==> config.mk <==
export PLATFORM = ihp-sg13g2
export DESIGN_NAME = data_mem_port
export DESIGN_NICKNAME = d
export VERILOG_FILES = /design/src/rtl/data_mem_port.sv
export SDC_FILE = /design/constraint.sdc
export NUM_CORES = 1
export LEC_CHECK = 0
export ABC_AREA = 0
export BUFFER_PORTS_ARGS = -buffer_cell sg13g2_buf_2
export CAP_MARGIN = 20
export CORE_ASPECT_RATIO = 1.1
export CORE_MARGIN = 22
export CORE_UTILIZATION = 35
export CTS_CLUSTER_SIZE = 4
export DETAILED_ROUTE_END_ITERATION = 10
export SLEW_MARGIN = 20
export SYNTH_ARGS = -nofsm -noshare
export SYNTH_HDL_FRONTEND = slang
export SYNTH_SLANG_ARGS = --single-unit
==> constraint.sdc <==
create_clock -name clk -period 2.8 [get_ports clk]
set_input_delay 0.56 -clock clk [delete_from_list [all_inputs] [get_ports clk]]
set_output_delay 0.56 -clock clk [all_outputs]
set_load 0.005 [all_outputs]
==> src/rtl/data_mem_port.sv <==
// Load/store port between the pipeline and data memory: one request per op,
// a req/ack handshake with timeout, and load results returned via the register-file write port.
module data_mem_port #(
  parameter int DATA_W  = 16,
  parameter int ADDR_W  = 16,
  parameter int TIMEOUT = 15
) (
  input  logic              clk,
  input  logic              rst_n,
  input  logic              start,
  input  logic              is_store,
  input  logic [3:0]        dest_reg,
  input  logic [ADDR_W-1:0] address,
  input  logic [DATA_W-1:0] store_data,
  output logic              busy,
  output logic              done,
  output logic              error,
  output logic              mem_req,
  output logic              mem_we,
  output logic [ADDR_W-1:0] mem_addr,
  output logic [DATA_W-1:0] mem_wdata,
  input  logic              mem_ack,
  input  logic [DATA_W-1:0] mem_rdata,
  output logic              wb_write,
  output logic [3:0]        wb_reg,
  output logic [DATA_W-1:0] wb_data,
  output logic [1:0]        dbg_state
);

  localparam logic [7:0] TIMEOUT_CNT = 8'(TIMEOUT);

  typedef enum logic [1:0] {
    S_IDLE = 2'd0,
    S_REQ  = 2'd1,
    S_FIN  = 2'd2
  } state_t;

  state_t     state;
  state_t     state_nxt;
  logic [7:0] wait_cnt;
  logic       store_q;
  logic [3:0] dest_q;
  logic       accept;
  logic       ack_hit;
  logic       timeout_hit;

  // Handshake: mem_req is the valid and mem_ack the ready; a transfer occurs on an edge
  // where both are 1. mem_req, mem_we, mem_addr and mem_wdata stay stable until then or timeout.
  assign accept      = (state == S_IDLE) && start;
  assign ack_hit     = (state == S_REQ) && mem_ack;
  assign timeout_hit = (state == S_REQ) && !mem_ack && ((wait_cnt + 8'd1) == TIMEOUT_CNT);

  assign dbg_state = state;

  always_ff @(posedge clk or negedge rst_n) begin
    if (!rst_n) begin
      state <= S_IDLE;
    end else begin
      state <= state_nxt;
    end
  end

  always_comb begin
    state_nxt = state;
    case (state)
      S_IDLE:  if (start) state_nxt = S_REQ;
      S_REQ:   if (ack_hit || timeout_hit) state_nxt = S_FIN;
      S_FIN:   state_nxt = S_IDLE;
      default: state_nxt = S_IDLE;
    endcase
  end

  // Decoded from state so an asynchronous reset drops mem_req and busy at once.
  always_comb begin
    busy     = 1'b0;
    done     = 1'b0;
    mem_req  = 1'b0;
    mem_we   = 1'b0;
    wb_write = 1'b0;
    case (state)
      S_REQ: begin
        busy    = 1'b1;
        mem_req = 1'b1;
        mem_we  = store_q;
      end
      S_FIN: begin
        busy     = 1'b1;
        done     = 1'b1;
        wb_write = !store_q && !error;
      end
      default: ;
    endcase
  end

  always_ff @(posedge clk or negedge rst_n) begin
    if (!rst_n) begin
      store_q   <= 1'b0;
      dest_q    <= 4'd0;
      mem_addr  <= '0;
      mem_wdata <= '0;
      wait_cnt  <= 8'd0;
      error     <= 1'b0;
      wb_reg    <= 4'd0;
      wb_data   <= '0;
    end else if (accept) begin
      store_q   <= is_store;
      dest_q    <= dest_reg;
      mem_addr  <= address;
      mem_wdata <= store_data;
      wait_cnt  <= 8'd0;
      error     <= 1'b0;
    end else if (state == S_REQ) begin
      if (wait_cnt != 8'hFF) wait_cnt <= wait_cnt + 8'd1;
      if (timeout_hit) error <= 1'b1;
      // The ack wins over a coinciding timeout, so capture is keyed on ack alone.
      if (ack_hit && !store_q) begin
        wb_reg  <= dest_q;
        wb_data <= mem_rdata;
      end
    end
  end

endmodule

# Yosys cells after proc, flatten, opt, wreduce, memory -nomap -nowiden
# Cells that the tools add are included.
# op_classes
n_addsub	1
eq_ne	6
muxes	14
n_bitwise	1
reduce_logical	19
# ops
op	n
two-way mux 8 bit	3
adder 8 x 1 -> 8 bit, second input constant	1
== test 8 x 4 -> 1 bit, second input constant	1
two-way mux 1 bit	8
!= test 8 bit, second input constant	1
logical AND 1 bit	6
AND reduction 2 bit	3
nonzero test 2 bit	3
two-way mux 2 bit	2
!= test 2 bit, second input constant	2
one-hot mux 2 bit (2 select lines)	1
zero test 1 bit	3
AND reduction 3 bit	1
== test 2 x 1 -> 1 bit, second input constant	1
== test 2 bit, second input constant	1
zero test 2 bit	1
OR reduction 2 bit	1
logical OR 1 bit	1
inverter 1 bit	1
# totals
register_bits	68
input_bits	57
output_inout_bits	60
wordCells	50

# Depth between registers and ports, before layout
# Gate-level depths: netlist of the first run.
# logic_depth
depth_word	6
depth_mapped	5
depth_no_buf	4

# Worst setup path before layout of the first run
# No wires, ideal clock.
# synth_path
path_kind	input-to-reg
from	input mem_ack
to	register wb_reg[0]
setup_ns	0.122
t_arrival_ns	1.028
required_time_ns	2.678
path_slack_ns	1.650
path_stages	4
n_path_buf	1
path_cell_list	inv_1 -> nor3_2 -> buf_8 -> mux2_1
# synth_between
elab_chain_len	3
# synth_rtl
element	line_no	text
start, declared	22	input logic mem_ack,
logical AND 1 bit	50	assign ack_hit = (state == S_REQ) && mem_ack;
logical AND 1 bit	116	if (ack_hit && !store_q) begin
AND reduction 3 bit (no source line)	--	
end signal, assigned	117	wb_reg <= dest_q;
end, declared	25	output logic [3:0] wb_reg,
# No other way between the ends.
# A chain may end at the register's enable or synchronous reset.

# Final worst setup path of the first run
# layout_path
from	register state[1], in the netlist dbg_state[1]
to	output mem_we
# layout_between
elab_chain_len	2
# layout_rtl
element	line_no	text
start, declared	38	state_t state;
start signal, assigned	59	state <= state_nxt;
== test 2 x 1 -> 1 bit	80	case (state)
two-way mux 1 bit	80	
end, declared	19	output logic mem_we,
# No other way between the ends.

==> results of run 1 <==
==> worst max-delay path, delay by kind of cell, from the launching register on <==
kind / cells / cell delay (ps)
simple gates: 2 / 280
flops: 1 / 210
buf+inv: 2 / 170
==> layer usage <==
layer	vias up	part of all wire [%]	track usage (%)
Metal1	1025	-	-
Metal2	906	60	15.0
Metal3	9	40	7.88
Metal4	0	0.31	0
Metal5	-	0	0
==> placed cells by master, fill, tap and decap left out <==
cell	n
and3_1	2
inv_2	1
a21o_1	2
nand2b_1	1
nand3_1	3
a221oi_1	4
nand2b_2	1
nor4_1	2
mux2_1	58
buf_4	1
buf_2	117
o21ai_1	1
nor3_2	1
nand3b_1	1
and2_1	4
or3_1	1
dfrbpq_1	68
nor2_2	1
mux2_2	1
or4_1	1
buf_8	16
nor2_1	3
and4_1	1
nor3_1	4
inv_1	21
a21oi_1	6
buf_1	19
nand2_1	4
==> worst paths after layout <==
check                              from       endpoint  depth (start not counted)
max                        dbg_state[1]         mem_we                          4
min                           wb_reg[2]      wb_reg[2]                          1
max reg2reg                dbg_state[0]    mem_addr[5]                          6
min reg2reg                   wb_reg[2]      wb_reg[2]                          1
max in group asynchronous         rst_n   dbg_state[1]                          4
min in group asynchronous         rst_n  mem_wdata[11]                          1
==> layout make-up <==
| cell class | instances | area (um2) | area share [%] |
|---|---|---|---|
| clock buffer | 17 | 392 | 5.97 |
| timing repair buffer | 136 | 1200 | 18.3 |
| multi-input combinational | 102 | 1520 | 23.2 |
| clock inverter | 12 | 65.3 | 0.995 |
| sequential | 68 | 3330 | 50.7 |
| inverter | 10 | 56.2 | 0.857 |
==> power breakdown <==
part | internal [uW] | switching, uW
combinational | 443 | 261
clock | 443 | 276
sequential | 1840 | 139
==> per-stage QoR <==
step | power [uW] | std cells
after floorplan | 2360 | 188
after global placement | 2700 | 316
after detailed placement | 2720 | 316
after CTS | 3450 | 345
after global routing | 3570 | 345
final | 3400 | 345
==> kinds of logic (layout without fill, tap and decap cells) <==
kind of cell	count (synthesis)	after routing	share of synthesized area [%]
mux	59	59	20.7
flops	68	68	64.4
simple gates	30	30	5.86
buf+inv	18	175	6.14
compound gates	13	13	2.84
==> metrics.csv, run 1 <==
metric;value;unit
R2R setup slack;1280;ps
1st-pass router iterations;4;
die area;0.0274;mm2
Iter 0 DRT Violations;67;
pins over their fanout limit;1;
Core Area;0.0144;mm2
worst min path class;flop to flop;
via/cell ratio;5.62;
Hold WS;315;ps
count leader, synth;dfrbpq_1;
Crit Path Max Fanout;7;
row count;33;
# IOs;117;
yosys warns;1;
FMAX;0.647;GHz
Most used DFF post-synth;dfrbpq_1;
maximum VDD drop;4220;uV
Reg clk slew, reported paths;30;ps
Final WS setup;1260;ps
Routed Metal3 length;4350;um
required time of the worst setup path;2240;ps
clock sinks;68;
post-route ant nets;0;
hold-fix buffers at CTS;0;
Die Span Y;171;um
Synth Register Bits;68;
final slew viol count;0;
WL Metal4;34;um
HPWL Detailed;8830;um
failing checks;max-fanout violations;
Tightest Pin Transition;258;ps
total number of vias;1940;
GPL Wtd Cong;0.553;
Syn Nets;245;
Hold Violations, Final;0;
max cap viols;0;
final WL;10900;um
Bufs on Longest Clock Path;2;
Synth top area share;64.4;%
n_diodes;0;
gr ovfl total;0;
Die Span X;160;um
placed instance area;0.00611;mm2
H-tree levels;4;
first-pass GRT wire length;15900;um
Arr. time, crit path;980;ps
Area contributors post-synth;dfrbpq_1 (64%), mux2_1 (20%), buf_16 (3.5%);
run status;finished with violations;
Initial Util;35.8;%
post-cts sizing count;0;
Area Overhead vs Synth;27.0;%
setup TNS;0;ps
Critical Path Source Type;flop;
vias in the first global route;2071;
All-Layer GR Usage;5.48;%
Metal2 WL;6500;um
Synth area leader;dfrbpq_1;
num tapcells;0;
initial antenna violation count;0;
Residual DRC;0;
pre-CTS WS;1000;ps
post-route clock period utilization;55.2;%
root buf cell;buf_4;
post-synth cell types;27;
crit path kind;flop to output pin;
sequential-to-total area share from yosys stat;64.4;%
number of port buffers;116;
crit path time final;1540;ps
Crit path largest cell delay;210;ps
largest net degree at the start of global routing;17;
RSZ-0062 raised after global routing;false;
CTS Buf Count;17;
Worst path slowest cell;dfrbpq_1;
Synth top cells by count;dfrbpq_1 (68), mux2_1 (58), inv_1 (9);
proportion of layout cells with a drive suffix above 1;40.3;%
worst-path cell chain;nand2b_2 > inv_2 > and2_1 > buf_2;
crit end category;output pin;
Mapped Cells;188;
Slew headroom;89.7;%
power density over the cells;519;mW/mm2
Post-Syn Area;0.00517;mm2
post-CTS setup buffer count;0;
worst-skew pair later-pin latency;330;ps
CTS tree;done;
Final Util;45.5;%
leakage power;0.533;uW
Syn Area/Cell;27.5;um2
WL/cell;31.5;um
clk_skew;4.95;ps
Nets;392;
Filler cells;852;
# setup viols final;0;
largest registers;mem_addr (16), mem_wdata (16), wb_data (16);
Design Area, Final;0.00657;mm2
Note: power is estimated with default switching activity, not from simulation.
==> inputs of run 2 (changes only) <==
==> constraint.sdc (replaced) <==
create_clock -name clk -period 1.5 [get_ports clk]
set_input_delay 0.3 -clock clk [delete_from_list [all_inputs] [get_ports clk]]
set_output_delay 0.3 -clock clk [all_outputs]
set_load 0.005 [all_outputs]
==> run 2 against run 1 <==
Net effect:
- the run still ends with max-fanout violations unresolved
- routed wire length decreased by 1.9%
- cell count rose by 0.58%
- register-to-register slack worse by 940 ps
- die area unchanged
- flip-flop and latch count stayed put
- non-clock buffer count is 2 higher
- worst hold slack worse by 160 ps
- clock-buffer cell count unchanged
- core utilization up 0.45 points
- final area grew 0.99%
- highest routed layer unchanged
==> metrics.csv, run 2 (synthesis results as in run 1) <==
metric;value;unit
run status;finished with violations;
failing checks;max-fanout violations;
Core Area;0.0144;mm2
vias in the first global route;2063;
Design Area, Final;0.00663;mm2
crit path time final;1280;ps
Crit Path Max Fanout;7;
largest net degree at the start of global routing;17;
placed instance area;0.00617;mm2
most common cell after layout, fill and taps aside;buf_2;
Die Span X;160;um
most frequent cells in the layout;buf_2 (118), dfrbpq_1 (68), mux2_1 (58);
largest registers;mem_addr (16), mem_wdata (16), wb_data (16);
post-cts sizing count;0;
post-CTS setup buffer count;0;
Die Span Y;171;um
RSZ-0062 raised after global routing;false;
overall power;6360;uW
Hold Violations, Final;0;
CP top delay family;simple AND/OR/NAND/NOR gates;
proportion of layout cells with a drive suffix above 1;41.2;%
Reg2Reg Depth;4;
Critical Path Source Type;flop;
Area Overhead vs Synth;28.2;%
required time of the worst setup path;1200;ps
crit end category;output pin;
# setup viols final;0;
hold-fix buffers at CTS;0;
initial antenna violation count;0;
Crit path largest cell delay;210;ps
die area;0.0274;mm2
FMAX;0.783;GHz
NetSw;1250;uW
crit path from;dbg_state[1];
number of port buffers;116;
final WL;10700;um
worst-skew pair later-pin latency;330;ps
Comb pwr share;21.0;%
Nets;394;
R2R Path Start;dbg_state[0];
num tapcells;0;
leakage power;0.530;uW
max cap viols;0;
H-tree levels;4;
Residual DRC;0;
row count;33;
internal power;5110;uW
n_diodes;0;
Bufs on Longest Clock Path;2;
first-pass GRT wire length;15500;um
pins over their fanout limit;1;
Switching Fraction;19.7;%
GPL Wtd Cong;0.556;
worst min path class;input pin to flop;
Buf+Inv Stages, Crit Path;2;
All-Layer GR Usage;5.33;%
clk_skew;3.81;ps
Worst path slowest cell;dfrbpq_1;
post-route ant nets;0;
maximum VDD drop;8150;uV
HPWL Detailed;8670;um
crit path kind;flop to output pin;
clock sinks;68;
Initial Util;35.8;%
clock power share;21.1;%
worst-path cell chain;nand2b_2 > inv_2 > and2_1 > buf_2;
Slew headroom;90.3;%
1st-pass router iterations;4;
Arr. time, crit path;980;ps
R2R setup slack;340;ps
setup TNS;0;ps
CTS tree;done;
WL/cell;30.8;um
CTS Buf Count;17;
Seq pwr share;57.9;%
Setup crit end;mem_we;
total number of vias;1905;
worst reg2reg path endpoint;mem_wdata[4];
final slew viol count;0;
Tightest Pin Transition;244;ps
# IOs;117;
hold_sp;mem_rdata[5];
Critical Path Stages;4;
gr ovfl total;0;
Reg clk slew, reported paths;30;ps
root buf cell;buf_4;
post-route clock period utilization;85.2;%
via/cell ratio;5.49;
power density over the cells;960;mW/mm2
Iter 0 DRT Violations;43;
[run 2: how the worst min path moves through the flow]
stage                    end  cells past startpoint
2_1_floorplan    wait_cnt[7]                      2
3_3_place_gp   mem_wdata[10]                      1
3_5_place_dp      wb_data[7]                      1
4_1_cts           wb_data[5]                      2
5_1_grt          wb_data[15]                      2
6_report          wb_data[5]                      2
[run 2: worst register-to-register path: stages, from the launching register on]
cell	delay [ps]
dfrbpq_1	220
nor2_2	140
and2_1	230
buf_1	250
mux2_1	210
[run 2: layout make-up]
class	instances	area, um2
Clock inverter	12	65.3
Multi-Input combinational cell	102	1520
Inverter	10	56.2
Fill cell	850	7800
Clock buffer	17	392
Sequential cell	68	3330
Timing Repair Buffer	138	1260
[run 2: power by group through the flow]
stage               sequential, uW  clock [uW]  combinational, uW
global placement              3720           0               1360
detailed placement            3720           0               1370
floorplan                     3690           0                713
finish                        3690        1340               1340
global route                  3760        1450               1460
CTS                           3700        1370               1380
[run 2: through the flow]
| stage | cells | setup slack [ps] | hold WS [ps] | util, % |
|---|---|---|---|---|
| floorplan | 188 | 609 | 287 | - |
| global placement | 318 | 328 | 307 | 42.8 |
| detailed placement | 318 | 300 | 308 | 42.8 |
| CTS | 347 | 197 | 142 | 46.0 |
| global route | 347 | 135 | 128 | 46.0 |
| finish | 347 | 222 | 159 | 46.0 |
[run 2: metal layers]
metal	routed length, um	GRT usage [%]	vias up
Metal5	0	0	-
Metal4	20	0	0
Metal3	4340	7.75	10
Metal2	6310	14.5	867
Metal1	-	-	1028
==> inputs of run 3 (changes only) <==
--- a/config.mk
+++ b/config.mk
@@ -5,7 +5,7 @@
 export SDC_FILE = /design/constraint.sdc
 export NUM_CORES = 1
 export LEC_CHECK = 0
-export ABC_AREA = 0
+export ABC_AREA = 1
 export BUFFER_PORTS_ARGS = -buffer_cell sg13g2_buf_2
 export CAP_MARGIN = 20
 export CORE_ASPECT_RATIO = 1.1
@@ -13,6 +13,7 @@
 export CORE_UTILIZATION = 35
 export CTS_CLUSTER_SIZE = 4
 export DETAILED_ROUTE_END_ITERATION = 10
+export SKIP_CTS_REPAIR_TIMING = 1
 export SLEW_MARGIN = 20
 export SYNTH_ARGS = -nofsm -noshare
 export SYNTH_HDL_FRONTEND = slang
==> run 3 against run 2 <==
Net effect:
- the run still ends with max-fanout violations unresolved
- first-iteration DRC count is 110% higher
- core utilization grew 0.69 points
- power grew 6.5%
- clock power about the same
- sequential power up 4%
- flip-flop and latch count stayed put
- synthesized cell count increased by 13%
- critical endpoint unchanged
==> metrics.csv, run 3 <==
metric;value;unit
run status;finished with violations;
failing checks;max-fanout violations;
crit path time final;1380;ps
hold_sp;dest_reg[1];
Comb pwr share;23.7;%
Synth top area share;66.0;%
worst-skew pair later-pin latency;330;ps
proportion of layout cells with a drive suffix above 1;40.1;%
internal power;5340;uW
Nets;419;
Final Util;46.7;%
Mapped Cells;212;
setup TNS;0;ps
power density over the cells;1020;mW/mm2
first-pass GRT wire length;16300;um
final slew viol count;0;
GPL Wtd Cong;0.556;
vias in the first global route;2186;
max cap viols;0;
Switching Fraction;21.2;%
Most used DFF post-synth;dfrbpq_1;
required time of the worst setup path;1200;ps
Area contributors post-synth;dfrbpq_1 (66%), mux2_1 (18%), nor2_1 (2.6%);
clock power share;19.8;%
via/cell ratio;5.45;
gr ovfl total;0;
FMAX;0.722;GHz
pins over their fanout limit;1;
Arr. time, crit path;1080;ps
post-synth cell types;21;
Bufs on Longest Clock Path;2;
post-route ant nets;0;
maximum VDD drop;8770;uV
Slew headroom;87.6;%
WL/cell;29.4;um
count leader, synth;dfrbpq_1;
# setup viols final;0;
Hold Violations, Final;0;
largest registers;mem_addr (16), mem_wdata (16), wb_data (16);
overall power;6780;uW
# IOs;117;
CTS tree;done;
Post-Syn Area;0.00505;mm2
1st-pass router iterations;4;
Synth area leader;dfrbpq_1;
Syn Nets;269;
root buf cell;buf_4;
clock sinks;68;
num tapcells;0;
Die Span Y;170;um
hold endpoint;dest_q[1];
sequential-to-total area share from yosys stat;66.0;%
Reg2Reg Depth;5;
Crit Path Max Fanout;8;
largest net degree at the start of global routing;17;
NetSw;1440;uW
Initial Util;35.4;%
Seq pwr share;56.5;%
Die Span X;159;um
final WL;10900;um
n_diodes;0;
leakage power;0.519;uW
worst reg2reg path endpoint;wb_data[6];
worst-path cell chain;inv_2 > nor2_2 > inv_1 > nor2_1 > buf_2;
initial antenna violation count;0;
row count;33;
Reg clk slew, reported paths;30;ps
number of port buffers;116;
most common cell after layout, fill and taps aside;buf_2;
Hold Path Stages;3;
Residual DRC;0;
Critical Path Source Type;flop;
H-tree levels;4;
Core Area;0.0143;mm2
Syn Area/Cell;23.8;um2
CTS Buf Count;17;
Tightest Pin Transition;310;ps
clk_skew;9.00;ps
crit path kind;flop to output pin;
Area Overhead vs Synth;31.7;%
Iter 0 DRT Violations;92;
crit end category;output pin;
total number of vias;2027;
yosys warns;1;
worst min path class;input pin to flop;
Synth top cells by count;dfrbpq_1 (68), mux2_1 (50), nor2_1 (18);
RSZ-0062 raised after global routing;false;
Worst path slowest cell;dfrbpq_1;
R2R Path Start;dbg_state[0];
die area;0.0269;mm2
All-Layer GR Usage;5.67;%
Crit path largest cell delay;220;ps
Synth Register Bits;68;
most frequent cells in the layout;buf_2 (120), dfrbpq_1 (68), mux2_1 (50);
post-route clock period utilization;92.3;%
R2R setup slack;310;ps
HPWL Detailed;8820;um
-- run 3: power groups by stage --
stage / Clock, uW / Sequential, uW / Combinational (uW)
final: 1350 / 3830 / 1600
after floorplan: 0 / 3820 / 800
after global routing: 1460 / 3890 / 1770
after global placement: 0 / 3840 / 1610
after CTS: 1370 / 3840 / 1650
after detailed placement: 0 / 3860 / 1640
-- run 3: metal layers --
layer | share of wire (%) | global-route usage [%] | vias to the layer above | wire (um)
Metal2 | 54 | 14.6 | 916 | 5900
Metal1 | - | - | 1078 | -
Metal3 | 44 | 8.84 | 33 | 4760
Metal4 | 2.5 | 0 | 0 | 271
Metal5 | 0 | 0 | - | 0
-- run 3: per-stage QoR --
step / area [um2] / hold slack (ps) / std cells / worst slack [ps]
global placement: 6190 / 279 / 343 / 362
floorplan: 5050 / 271 / 212 / 563
finish: 6650 / 148 / 372 / 116
CTS: 6650 / 137 / 372 / 111
detailed placement: 6190 / 291 / 343 / 307
global route: 6650 / 107 / 372 / 19.6
-- run 3: worst max-delay path by stage --
stage	end	cells after the start	startpoint	slack [ps]
after floorplan	mem_addr[0]	4	start	560
after global placement	wb_data[0]	5	dbg_state[0]	360
after detailed placement	wb_data[14]	5	dbg_state[0]	310
after CTS	mem_we	5	dbg_state[0]	110
after global routing	mem_we	5	dbg_state[0]	20
final	mem_we	5	dbg_state[0]	120
-- run 3: layout make-up --
type	count	area [um2]
timing repair buffer	140	1260
inverter	16	94.3
clock inverter	12	65.3
clock buffer	17	392
multi-input combinational	119	1500
sequential	68	3330
fill	827	7600
-- run 3: cell families after synthesis --
logic type	Yosys count	synth area share [%]
AO/OA/AOI/OAI	16	2.88
buffers and inverters	25	4.28
flip-flops	68	66.0
multiplexers	50	18.0
AND/OR/NAND/NOR	53	8.88
-- run 3: worst max-delay path: cells and delay by family (launching register included) --
family,cells,cell delay [ps]
buffers and inverters,3,300
flip-flops,1,220
AND/OR/NAND/NOR,2,250
